==> src/rtl/uart_pkg.sv <==
// Shared UART definitions: data width and the transmit-sequencer state encoding.
package uart_pkg;

    localparam int UART_DATA_W = 8;

    typedef enum logic [1:0] {
        IDLE  = 2'd0,
        START = 2'd1,
        DRAIN = 2'd2
    } tx_state_e;

endpackage

==> src/rtl/sync_fifo.sv <==
// Single-clock FIFO with occupancy count; no bypass, so a pushed word is visible the cycle after.
module sync_fifo #(
    parameter  int WIDTH  = 8,
    parameter  int DEPTH  = 16,
    localparam int ADDR_W = $clog2(DEPTH)
) (
    input  logic              clk,
    input  logic              reset,
    input  logic              push,
    input  logic [WIDTH-1:0]  push_data,
    input  logic              pop,
    output logic [WIDTH-1:0]  pop_data,
    output logic [ADDR_W:0]   count,
    output logic              full,
    output logic              empty
);

    localparam logic [ADDR_W-1:0] PTR_ONE    = ADDR_W'(1);
    localparam logic [ADDR_W:0]   CNT_ONE    = (ADDR_W + 1)'(1);
    localparam logic [ADDR_W:0]   CNT_DEPTH  = (ADDR_W + 1)'(DEPTH);

    logic [WIDTH-1:0]  mem [DEPTH];
    logic [ADDR_W-1:0] rd_ptr;
    logic [ADDR_W-1:0] wr_ptr;
    logic              push_ok;
    logic              pop_ok;

    // A push is refused while full even if a pop happens on the same edge.
    assign push_ok  = push && !full;
    assign pop_ok   = pop && !empty;
    assign full     = (count == CNT_DEPTH);
    assign empty    = (count == '0);
    assign pop_data = mem[rd_ptr];

    // NOTE: the storage array has no reset; stale words are unreachable once the pointers and count clear.
    always_ff @(posedge clk) begin
        if (push_ok) begin
            mem[wr_ptr] <= push_data;
        end
    end

    // NOTE: all sequential state uses non-blocking assignments so every register sees pre-edge values.
    always_ff @(posedge clk) begin
        if (reset) begin
            rd_ptr <= '0;
            wr_ptr <= '0;
            count  <= '0;
        end else begin
            if (push_ok) begin
                wr_ptr <= wr_ptr + PTR_ONE;
            end
            if (pop_ok) begin
                rd_ptr <= rd_ptr + PTR_ONE;
            end
            case ({push_ok, pop_ok})
                2'b10:   count <= count + CNT_ONE;
                2'b01:   count <= count - CNT_ONE;
                default: count <= count;
            endcase
        end
    end

endmodule

==> src/rtl/uart_tx_fifo.sv <==
// Byte buffer feeding the UART transmitter one frame at a time, paced on its busy flag.
module uart_tx_fifo
    import uart_pkg::*;
#(
    parameter  int DEPTH  = 16,
    localparam int ADDR_W = $clog2(DEPTH)
) (
    input  logic                   clk,
    input  logic                   reset,
    input  logic [UART_DATA_W-1:0] wr_data,
    input  logic                   wr_valid,
    output logic                   wr_ready,
    output logic [UART_DATA_W-1:0] tx_data,
    output logic                   tx_start,
    input  logic                   tx_busy,
    output logic [ADDR_W:0]        level,
    output logic                   empty,
    output logic                   full,
    output logic                   idle
);

    tx_state_e              state;
    logic                   pop;
    logic [UART_DATA_W-1:0] head_data;

    sync_fifo #(
        .WIDTH (UART_DATA_W),
        .DEPTH (DEPTH)
    ) u_fifo (
        .clk       (clk),
        .reset     (reset),
        .push      (wr_valid),
        .push_data (wr_data),
        .pop       (pop),
        .pop_data  (head_data),
        .count     (level),
        .full      (full),
        .empty     (empty)
    );

    assign wr_ready = !full;
    assign idle     = (state == IDLE) && empty;

    // Pops only when the transmitter is free, so tx_data never moves under a frame in flight.
    assign pop = !empty && ((state == IDLE) || ((state == DRAIN) && !tx_busy));

    always_ff @(posedge clk) begin
        if (reset) begin
            state    <= IDLE;
            tx_data  <= '0;
            tx_start <= 1'b0;
        end else begin
            case (state)
                IDLE: begin
                    if (pop) begin
                        tx_data  <= head_data;
                        tx_start <= 1'b1;
                        state    <= START;
                    end
                end
                START: begin
                    if (tx_busy) begin
                        tx_start <= 1'b0;
                        state    <= DRAIN;
                    end
                end
                DRAIN: begin
                    if (pop) begin
                        tx_data  <= head_data;
                        tx_start <= 1'b1;
                        state    <= START;
                    end else if (!tx_busy) begin
                        state <= IDLE;
                    end
                end
                default: begin
                    tx_start <= 1'b0;
                    state    <= IDLE;
                end
            endcase
        end
    end

endmodule

==> config.mk <==
export PLATFORM = ihp-sg13g2
export DESIGN_NAME = uart_tx_fifo
export DESIGN_NICKNAME = d
export VERILOG_FILES = /design/src/rtl/uart_pkg.sv /design/src/rtl/sync_fifo.sv /design/src/rtl/uart_tx_fifo.sv
export SDC_FILE = /design/constraint.sdc
export NUM_CORES = 1
export LEC_CHECK = 0
export ABC_CLOCK_PERIOD_IN_PS = 1600
export BUFFER_PORTS_ARGS = -buffer_cell sg13g2_buf_1
export CORE_UTILIZATION = 30
export CTS_CLUSTER_SIZE = 6
export DETAILED_ROUTE_END_ITERATION = 8
export GPL_TIMING_DRIVEN = 0
export SLEW_MARGIN = 5
export SYNTH_ARGS = -nofsm -noshare
export SYNTH_HDL_FRONTEND = slang
export SYNTH_SLANG_ARGS = --single-unit
==> constraint.sdc <==
create_clock -name clk -period 1.6 [get_ports clk]
set_input_delay 0.08 -clock clk [delete_from_list [all_inputs] [get_ports clk]]
set_output_delay 0.08 -clock clk [all_outputs]
set_load 0.05 [all_outputs]
# [After elaboration in Yosys (flattened, before gate mapping)]
# Memory sizes are Yosys's and may differ from the RTL's. A register that Yosys moved wholly into a read port is not among the register bits.
# Index checks and enable logic that the tools add are counted.
[classes] add_sub_neg=4 n_eq_ne=9 muxes=11 reduce_logical=16
[ops] operator="5-bit one-hot mux with 2 select lines" count=1
[ops] operator="4-bit by 1-bit adder with 4-bit output, second input constant" count=2
[ops] operator="2-bit 2-to-1 mux" count=4
[ops] operator="2-bit one-hot mux with 3 select lines" count=1
[ops] operator="5-bit by 1-bit adder with 5-bit output, second input constant" count=1
[ops] operator="5-bit == test, second input constant" count=1
[ops] operator="1-bit logical AND" count=5
[ops] operator="5-bit zero test" count=1
[ops] operator="5-bit by 1-bit subtractor with 5-bit output, second input constant" count=1
[ops] operator="2-bit by 1-bit == test with 1-bit output, second input constant" count=2
[ops] operator="2-bit == test, second input constant" count=2
[ops] operator="1-bit 2-to-1 mux" count=4
[ops] operator="2-bit by 1-bit inequality test with 1-bit output, second input constant" count=2
[ops] operator="2-bit AND reduction" count=2
[ops] operator="1-bit zero test" count=3
[ops] operator="3-bit by 2-bit inequality test with 1-bit output, second input constant" count=1
[ops] operator="3-bit AND reduction" count=1
[ops] operator="2-bit zero test" count=1
[ops] operator="2-bit inequality test, second input constant" count=1
[ops] operator="1-bit one-hot mux with 2 select lines" count=1
[ops] operator="2-bit nonzero test" count=1
[ops] operator="2-bit OR reduction" count=1
[ops] operator="1-bit logical OR" count=1
[totals] ff_bits=16 ram_bits=128 wordCells=46 mem_count=1
[memory_table] memory="u_fifo.mem" words=16 width=8 read_ports=1 rd_ports_with_merged_regs=1 write_ports=1 line="sync_fifo.sv:22" source="logic [WIDTH-1:0] mem [DEPTH];"

# [Depth between registers and ports, before layout]
# Gate-level depths: netlist of run 1.
[depth] word_depth=7 ltp_mapped=8

# [Hierarchy]
# A second synthesis of run 1 with hierarchy kept.
[unflattened] cells_unflattened=551 hier_area_um2=13569.3
[modules_own_cells] module="sync_fifo" n_inst=1 cells_per_inst=495 area_per_inst_um2=12535.0 seq_area_each_um2=7103.4
[modules_own_cells] module="uart_tx_fifo" n_inst=1 cells_per_inst=56 area_per_inst_um2=1034.2 seq_area_each_um2=538.9

# [Worst setup path before layout of run 1]
# OpenSTA, ideal clock, no wires.
[synth_path] path_type="register to output" startpoint="reg u_fifo.count[0]" endpoint="out wr_ready" t_arrival_ns=1.392 slack_ns=0.128 path_stages_with_launch=6 n_path_buf=2 cell_sequence="dfrbpq_1 -> buf_16 -> or4_1 -> buf_4 -> nor2_1 -> inv_1"
[synth_between] elab_chain_len=2
[synth_rtl] item="start: declaration" line="sync_fifo.sv:13" source="output logic [ADDR_W:0] count,"
[synth_rtl] item="start signal: assignment" line="sync_fifo.sv:56" source="2'b10: count <= count + CNT_ONE;"
[synth_rtl] item="start signal: assignment" line="sync_fifo.sv:57" source="2'b01: count <= count - CNT_ONE;"
[synth_rtl] item="start signal: assignment" line="sync_fifo.sv:58" source="default: count <= count;"
[synth_rtl] item="5-bit == test" line="sync_fifo.sv:31" source="assign full = (count == CNT_DEPTH);"
[synth_rtl] item="net full" line="uart_tx_fifo.sv:18" source="output logic full,"
[synth_rtl] item="1-bit zero test" line="uart_tx_fifo.sv:41" source="assign wr_ready = !full;"
[synth_rtl] item="end: declaration" line="uart_tx_fifo.sv:12" source="output logic wr_ready,"
# The timed path passes the listed nets, and every way through them passes these cells.

==> results.sh, run 1 <==
export IMPL_vias=4555
export IMPL_drc_errors=0
export IMPL_crit_top_cell="buf_4"
export IMPL_netlist_top_cells_count="dfrbpq_1 (152), mux2_1 (126), buf_1 (32), mux4_1 (32), nand2_1 (22)"
export IMPL_gp_congestion=0.4409
export IMPL_dp_cells=726
export IMPL_numPortBuffers=19
export IMPL_max_stage_delay_ns=0.28
export IMPL_grt_use_metal4_pct=0
export IMPL_rsz0062_at_grt="false"
export IMPL_cts_buffers=49
export IMPL_tapCellCount=0
export IMPL_critPathSlowestCell="mux4_1"
export IMPL_cp_required_ns=1.84
export IMPL_cts_tree="built"
export IMPL_vias_per_cell=5.759
export IMPL_synth_most_common_cell="dfrbpq_1"
export IMPL_filler_cell_count=2642
export IMPL_metal3_usage_pct=8.685
export IMPL_cts_root_buf="buf_8"
export IMPL_arrival_ns=1.74
export IMPL_core_area_sq_um=43810
export IMPL_instances_no_fill=791
export IMPL_hp_class="primary input to flip-flop"
export IMPL_ys_top_cells_by_area="dfrbpq_1 (56%), mux2_1 (17%), mux4_1 (9.1%)"
export IMPL_setup_tns_ns=0
export IMPL_insertion_delay_ns=0.38
export IMPL_tightest_slew_ns=0.4143
export IMPL_multi_input_area_sq_um=5093
export IMPL_outcome="finished, violations left"
export IMPL_slew_violations=0
export IMPL_cts_sinks=152
export IMPL_slew_limit_headroom_pct=83.48
export IMPL_ant_nets=0
export IMPL_overflow=0
export IMPL_die_w_microns=246.2
export IMPL_drtIter0Drc=224
export IMPL_grt_pass1_vias=4986
export IMPL_cp_start_kind="flip-flop"
export IMPL_min_period_over_period_pct=93.64
export IMPL_avgSynthCellArea_sq_um=24.96
export IMPL_synth_cells=536
export IMPL_die_y_microns=246.2
export IMPL_diodes=0
export IMPL_syn_to_final_growth_pct=23.11
export IMPL_track_usage_pct=5.251
export IMPL_clockBufferDepth=3
export IMPL_setup_viol=0
export IMPL_syn_cell_area_sq_um=13380
export IMPL_p_total_mw=13.81
export IMPL_clk_pin_slew_ns=0.03
export IMPL_p_leak_nw=1822
export IMPL_start_util_pct=30.54
export IMPL_powerDensity_nw_per_um2=838.2
export IMPL_path_cells="buf_2, buf_4, buf_4, buf_4, mux4_1, a22oi_1, a21o_1, a21oi_1"
export IMPL_hold_violations=0
export IMPL_vdd_drop_max_mv=8.152
export IMPL_netlist_area_leader_share_pct=55.66
export IMPL_rows=55
export IMPL_drive_above_1_share_pct=13.27
export IMPL_maxCapViolCount=0
export IMPL_grt_busiest_layer="Metal2"
export IMPL_grt_pass1_wl_microns=35830
export IMPL_drt_pass1_iter_count=5
export IMPL_routedWlPerCell_microns=29.50
export IMPL_whs_ns=0.01752
export IMPL_layout_nets=797
export IMPL_antenna_found_initial=0
export IMPL_io_pins=30
export IMPL_dieArea_sq_um=60600
export IMPL_timing_setup_critical_path_class="flip-flop to flip-flop"
export IMPL_fmax_mhz=667.5
export IMPL_synth_largest_area_cell="dfrbpq_1"
export IMPL_fanout_violations=1
export IMPL_ff_latch_area_sq_um=7446
export IMPL_worst_path_dominant_cell_family="buffers and inverters"
export IMPL_layout_min_cycle_time_ns=1.498
export IMPL_synthDistinctLibCells=38
export IMPL_routed_wl_microns=23330
export IMPL_crit_path_end_kind="flip-flop"
export IMPL_violations="fanout limit"
export IMPL_h_tree_depth=5
export IMPL_finalClockSkew_ns=0.01447
export IMPL_cp_num_buf_inv=4
export IMPL_grtUsagemetal2_pct=12.72
export IMPL_ys_seq_elements=152
export IMPL_crit_path_max_fanout=8
export IMPL_grt_max_degree=17
export IMPL_synth_ff_type="dfrbpq_1"
export IMPL_ys_warn_count=1
export IMPL_seq_area_frac_synth_pct=55.66
export IMPL_dp_final_hpwl_microns=17770
[cells in the final DEF, fill, tap and decap left out]
| master | Yosys | routed |
|---|---|---|
| nor3_1 | 6 | 6 |
| inv_2 | 1 | 1 |
| nand2b_1 | 2 | 2 |
| mux2_2 | 6 | 6 |
| buf_2 | 6 | 9 |
| a21o_1 | 10 | 10 |
| nor2_2 | 1 | 1 |
| a22oi_1 | 17 | 17 |
| o21ai_1 | 6 | 6 |
| tiehi | 1 | 152 |
| xnor2_1 | 6 | 6 |
| or4_1 | 1 | 1 |
| and3_2 | 1 | 1 |
| a221oi_1 | 2 | 2 |
| nand3_1 | 7 | 7 |
| dlygate4sd3_1 | 0 | 6 |
| nand4_1 | 5 | 5 |
| buf_8 | 12 | 47 |
| nor3_2 | 2 | 2 |
| and3_1 | 2 | 2 |
| buf_4 | 10 | 12 |
| inv_1 | 12 | 20 |
| buf_1 | 32 | 66 |
| xor2_1 | 5 | 5 |
| and2_1 | 1 | 1 |
| or2_1 | 1 | 1 |
| nor2_1 | 19 | 19 |
| nor4_2 | 1 | 1 |
| a21oi_2 | 2 | 2 |
| dfrbpq_1 | 152 | 152 |
| and4_2 | 2 | 2 |
| mux4_1 | 32 | 32 |
| buf_16 | 1 | 17 |
| nand2_1 | 22 | 22 |
| mux2_1 | 126 | 126 |
| nor4_1 | 1 | 1 |
| a21oi_1 | 15 | 15 |
| nand2_2 | 4 | 4 |
| nor2b_1 | 4 | 4 |
[per-stage QoR]
stage | cell area, sq um | utilization (%) | setup WS (ns)
2_1_floorplan | 14480 | - | 0.1278
3_3_place_gp | 14610 | 33.36 | 0.1127
3_5_place_dp | 14760 | 33.69 | -0.4209
4_1_cts | 16430 | 37.50 | 0.01134
5_1_grt | 16470 | 37.60 | 0.002486
6_report | 16470 | 37.60 | 0.1018
[worst reg2reg max path, delay by kind of cell (launching register included)]
family	cells	stage delay (ns)
buf+inv	4	0.61
compound gates	3	0.30
mux	1	0.28
flops	1	0.17
[power breakdown]
part	total, mW	internal (mW)	switching [mW]
Clock	4.31	2.98	1.33
Sequential	6.34	6.10	0.233
Combinational	3.16	1.57	1.59
[state kept, by name, summed over array words and instances (netlist names)]
| signal | count |
|---|---|
| u_fifo.rd_ptr | 4 |
| u_fifo.wr_ptr | 4 |
| state | 2 |
| tx_data | 8 |
| u_fifo.mem | 128 |
| u_fifo.count | 5 |
| tx_start | 1 |
[path summary, 6_finish.rpt]
path                    startpoint          endpoint  slack, ns  cells after the start
setup reg to reg  u_fifo.rd_ptr[0]        tx_data[2]       0.10                      8
hold reg to reg         tx_data[4]        tx_data[4]       0.29                      2
hold / removal          wr_data[3]  u_fifo.mem[8][3]       0.02                      2
setup / recovery  u_fifo.rd_ptr[0]        tx_data[2]       0.10                      8
[layer usage]
metal | part of all wire, % | vias up | routed length [microns]
Metal2 | 54 | 2064 | 12490
Metal4 | 0.72 | 4 | 168
Metal3 | 46 | 45 | 10630
Metal1 | - | 2442 | -
Metal5 | 0.19 | - | 45
[cell type report]
class / instances / share of cell area (%)
tie cells: 152 / 6.698
repair buffers: 47 / 2.721
plain buffers: 61 / 4.616
multi-input cells: 309 / 30.92
clock buffers: 49 / 9.132
flip-flops and latches: 152 / 45.21
inverters: 13 / 0.4406
clock inverters: 8 / 0.2644
[what timing repair did]
item / CTS / global route
endpoints found under the setup margin: 8 / 8
setup buffers: 0 / 2
hold buffers: 6 / 0
pin swaps: 0 / 1
hold endpoints to repair: 26 / 0
gates resized for setup: 8 / 5
[cells by family after synthesis]
| group | synth area share [%] |
|---|---|
| xor+xnor | 1.193 |
| mux | 27.10 |
| compound gates | 4.186 |
| flops | 55.66 |
| other cells | 0.05425 |
| buf+inv | 6.225 |
| simple gates | 5.587 |
(Power assumes the default switching activity.)
==> inputs of run 2 (changes only) <==
--- a/config.mk
+++ b/config.mk
@@ -14,4 +14,5 @@
 export SLEW_MARGIN = 5
 export SYNTH_ARGS = -nofsm -noshare
 export SYNTH_HDL_FRONTEND = slang
+export SYNTH_HIERARCHICAL = 1
 export SYNTH_SLANG_ARGS = --single-unit
==> results.sh, run 2 <==
export IMPL_drtIter0Drc=210
export IMPL_top_register="u_fifo/mem"
export IMPL_cts_tree="built"
export IMPL_worstHoldPathCells=4
export IMPL_violations="fanout limit"
export IMPL_layout_nets=837
export IMPL_rsz0062_at_grt="true"
export IMPL_routed_wl_microns=23790
export IMPL_grt_max_degree=17
export IMPL_layout_min_cycle_time_ns=1.562
export IMPL_r2r_setup_slack_ns=0.04
export IMPL_powerDensity_nw_per_um2=736.2
export IMPL_track_usage_pct=5.298
export IMPL_numPortBuffers=19
export IMPL_cp_num_buf_inv=4
export IMPL_placed_cell_area_sq_um=15070
export IMPL_hold_violations=0
export IMPL_insertion_delay_ns=0.37
export IMPL_antenna_found_initial=0
export IMPL_ys_warn_count=4
export IMPL_tightest_slew_ns=0.4503
export IMPL_vdd_drop_max_mv=8.462
export IMPL_dr_wl_metal3_microns=11560
export IMPL_comb_power_share_pct=17.4
export IMPL_max_stage_delay_ns=0.25
export IMPL_cp_required_ns=1.85
export IMPL_synthDistinctLibCells=35
export IMPL_fmax_mhz=640.4
export IMPL_fanout_violations=1
export IMPL_cts_root_buf="buf_8"
export IMPL_postLayoutCoreUtil_pct=38.63
export IMPL_setup_viol=0
export IMPL_clockBufferDepth=3
export IMPL_final_common_cell="tiehi"
export IMPL_netlist_top_cells_count="dfrbpq_1 (156), mux2_1 (143), buf_1 (36), mux4_1 (32), nor2b_1 (23)"
export IMPL_maxCapViolCount=0
export IMPL_min_period_over_period_pct=97.60
export IMPL_syn_cell_area_sq_um=13570
export IMPL_avgSynthCellArea_sq_um=24.63
export IMPL_arrival_ns=1.81
export IMPL_worstSetupEndpoint="u_fifo/count[4]"
export IMPL_metal4WireLength_microns=372
export IMPL_crit_top_cell="nor2_2"
export IMPL_p_leak_nw=1809
export IMPL_critPathSlowestCell="or4_2"
export IMPL_largest_reg_flops=128
export IMPL_outcome="finished, violations left"
export IMPL_setup_slack_ns=0.03836
export IMPL_netlist_area_leader_share_pct=56.32
export IMPL_final_cell_mix="tiehi (156), dfrbpq_1 (151), mux2_1 (143)"
export IMPL_dp_final_hpwl_microns=17670
export IMPL_power_switching_mw=2.525
export IMPL_ys_top_cells_by_area="dfrbpq_1 (56%), mux2_1 (19%), mux4_1 (9.0%)"
export IMPL_finalClockSkew_ns=0.006083
export IMPL_clk_pin_slew_ns=0.02
export IMPL_timing_setup_critical_path_class="flip-flop to flip-flop"
export IMPL_path_depth=12
export IMPL_worstReg2RegEnd="u_fifo/count[4]"
export IMPL_cts_sinks=156
export IMPL_vias_per_cell=5.671
export IMPL_setup_tns_ns=0
export IMPL_routedWlPerCell_microns=28.69
export IMPL_crit_path_max_fanout=6
export IMPL_hp_class="primary input to flip-flop"
export IMPL_switching_share_pct=20.13
export IMPL_drt_pass1_iter_count=4
export IMPL_overflow=0
export IMPL_synth_cells=551
export IMPL_diodes=0
export IMPL_path_cells="buf_8, or4_2, nor2_2, nor2_2, nand2_2, inv_4, buf_16, buf_16, nand3b_1, nor3_2, mux2_1, nor2_2"
export IMPL_top_regs="u_fifo/mem: 128 flops, tx_data: 8 flops, u_fifo/count: 5 flops"
export IMPL_seqPwrFrac_pct=48.5
export IMPL_dieArea_sq_um=61350
export IMPL_slew_violations=0
export IMPL_slew_limit_headroom_pct=82.04
export IMPL_start_util_pct=30.77
export IMPL_rows=55
export IMPL_synth_largest_area_cell="dfrbpq_1"
export IMPL_h_tree_depth=5
export IMPL_vias=4701
export IMPL_core_area_sq_um=44110
export IMPL_synth_most_common_cell="dfrbpq_1"
export IMPL_worst_path_dominant_cell_family="simple AND/OR/NAND/NOR gates"
export IMPL_preCtsSetupSlack_ns=-0.4274
export IMPL_fin_area_sq_um=17040
export IMPL_seq_area_frac_synth_pct=56.32
export IMPL_tapCellCount=0
export IMPL_p_total_mw=12.54
export IMPL_cp_start_kind="flip-flop"
export IMPL_drive_above_1_share_pct=12.91
export IMPL_p_int_mw=10.02
export IMPL_worstRegToRegCells=12
export IMPL_io_pins=30
export IMPL_p_clk_share_pct=34.2
export IMPL_crit_path_end_kind="flip-flop"
export IMPL_die_w_microns=247.7
export IMPL_grt_pass1_vias=5181
export IMPL_syn_to_final_growth_pct=25.55
export IMPL_die_y_microns=247.7
export IMPL_gp_congestion=0.4522
export IMPL_crit_reg2reg_launch="u_fifo/count[0]"
export IMPL_synth_ff_type="dfrbpq_1"
export IMPL_ys_seq_elements=156
export IMPL_ant_nets=0
export IMPL_critPathLaunch="u_fifo/count[0]"
export IMPL_drc_errors=0
export IMPL_grt_pass1_wl_microns=36480
export IMPL_cts_buffers=49
export IMPL_wl_metal2_microns=11860
run 2: changes by cell type after synthesis, sizes merged, moves of 4 or more:
cell	previous run	this run
nand2	26	16
dfrbpq	152	156
a21o	10	0
nor2b	4	23
a21oi	17	10
nand3	7	11
xor2	5	0
mux2	132	143
run 2: power by group through the flow:
stage / clock (mW) / sequential, mW / combinational [mW]
detailed placement: 0 / 6.11 / 1.98
CTS: 4.33 / 6.07 / 2.06
finish: 4.28 / 6.08 / 2.18
floorplan: 0 / 6.25 / 1.35
global route: 4.53 / 6.12 / 2.36
global placement: 0 / 6.10 / 1.92
run 2: tightest hold or removal path, stage by stage:
cell and delay, ns:
buf_2 0.06, nor3_1 0.05, nor3_2 0.10, mux2_1 0.13
run 2: cell families (layout without fill, tap and decap cells):
kind of cell,Yosys count,count (layout),share of synthesized area (%)
multiplexers,175,175,28.11
flip-flops,156,156,56.32
AND/OR/NAND/NOR,103,103,6.913
buffers and inverters,73,197,5.242
AO/OA/AOI/OAI,37,37,2.777
XOR/XNOR,5,5,0.5349
other,2,156,0.1070
run 2: layout make-up:
class                           count  area (sq um)
Buffer                             56         673.1
Clock buffer                       51          1519
Clock inverter                      4         21.77
Fill cell                        2632         27070
Inverter                           14         81.65
Multi-Input combinational cell    320          5227
Sequential cell                   156          7651
Tie cell                          156          1132
Timing Repair Buffer               72         731.2
run 2: timing repair:
| item | 4_1_cts | 5_1_grt |
|---|---|---|
| hold buffers | 10 | 0 |
| setup buffers | 6 | 11 |
| pin swaps | 5 | 5 |
| endpoints found under the hold margin | 48 | 0 |
| endpoints found under the setup margin | 30 | 16 |
| resized for setup | 19 | 17 |
run 2: per-layer routing:
layer	up-vias	global-route usage, %	part of all wire [%]
Metal5	-	0	0
Metal4	0	0	1.6
Metal3	46	9.287	49
Metal2	2124	12.15	50
Metal1	2531	-	-
run 2: how the worst min path moves through the flow:
stage | from | endpoint | slack [ns]
6_report | wr_valid | u_fifo/count[1] | 0.09
5_1_grt | wr_valid | u_fifo/count[1] | 0.07
4_1_cts | wr_valid | u_fifo/count[1] | 0.08
3_5_place_dp | tx_busy | state[1] | 0.30
3_3_place_gp | tx_busy | state[1] | 0.29
2_1_floorplan | tx_busy | state[1] | 0.18
run 2: per-stage QoR:
stage / hold WS (ns) / instances
floorplan: 0.1797 / 705
global placement: 0.2868 / 724
detailed placement: 0.2966 / 750
CTS: 0.08275 / 820
global route: 0.06583 / 829
finish: 0.09113 / 829
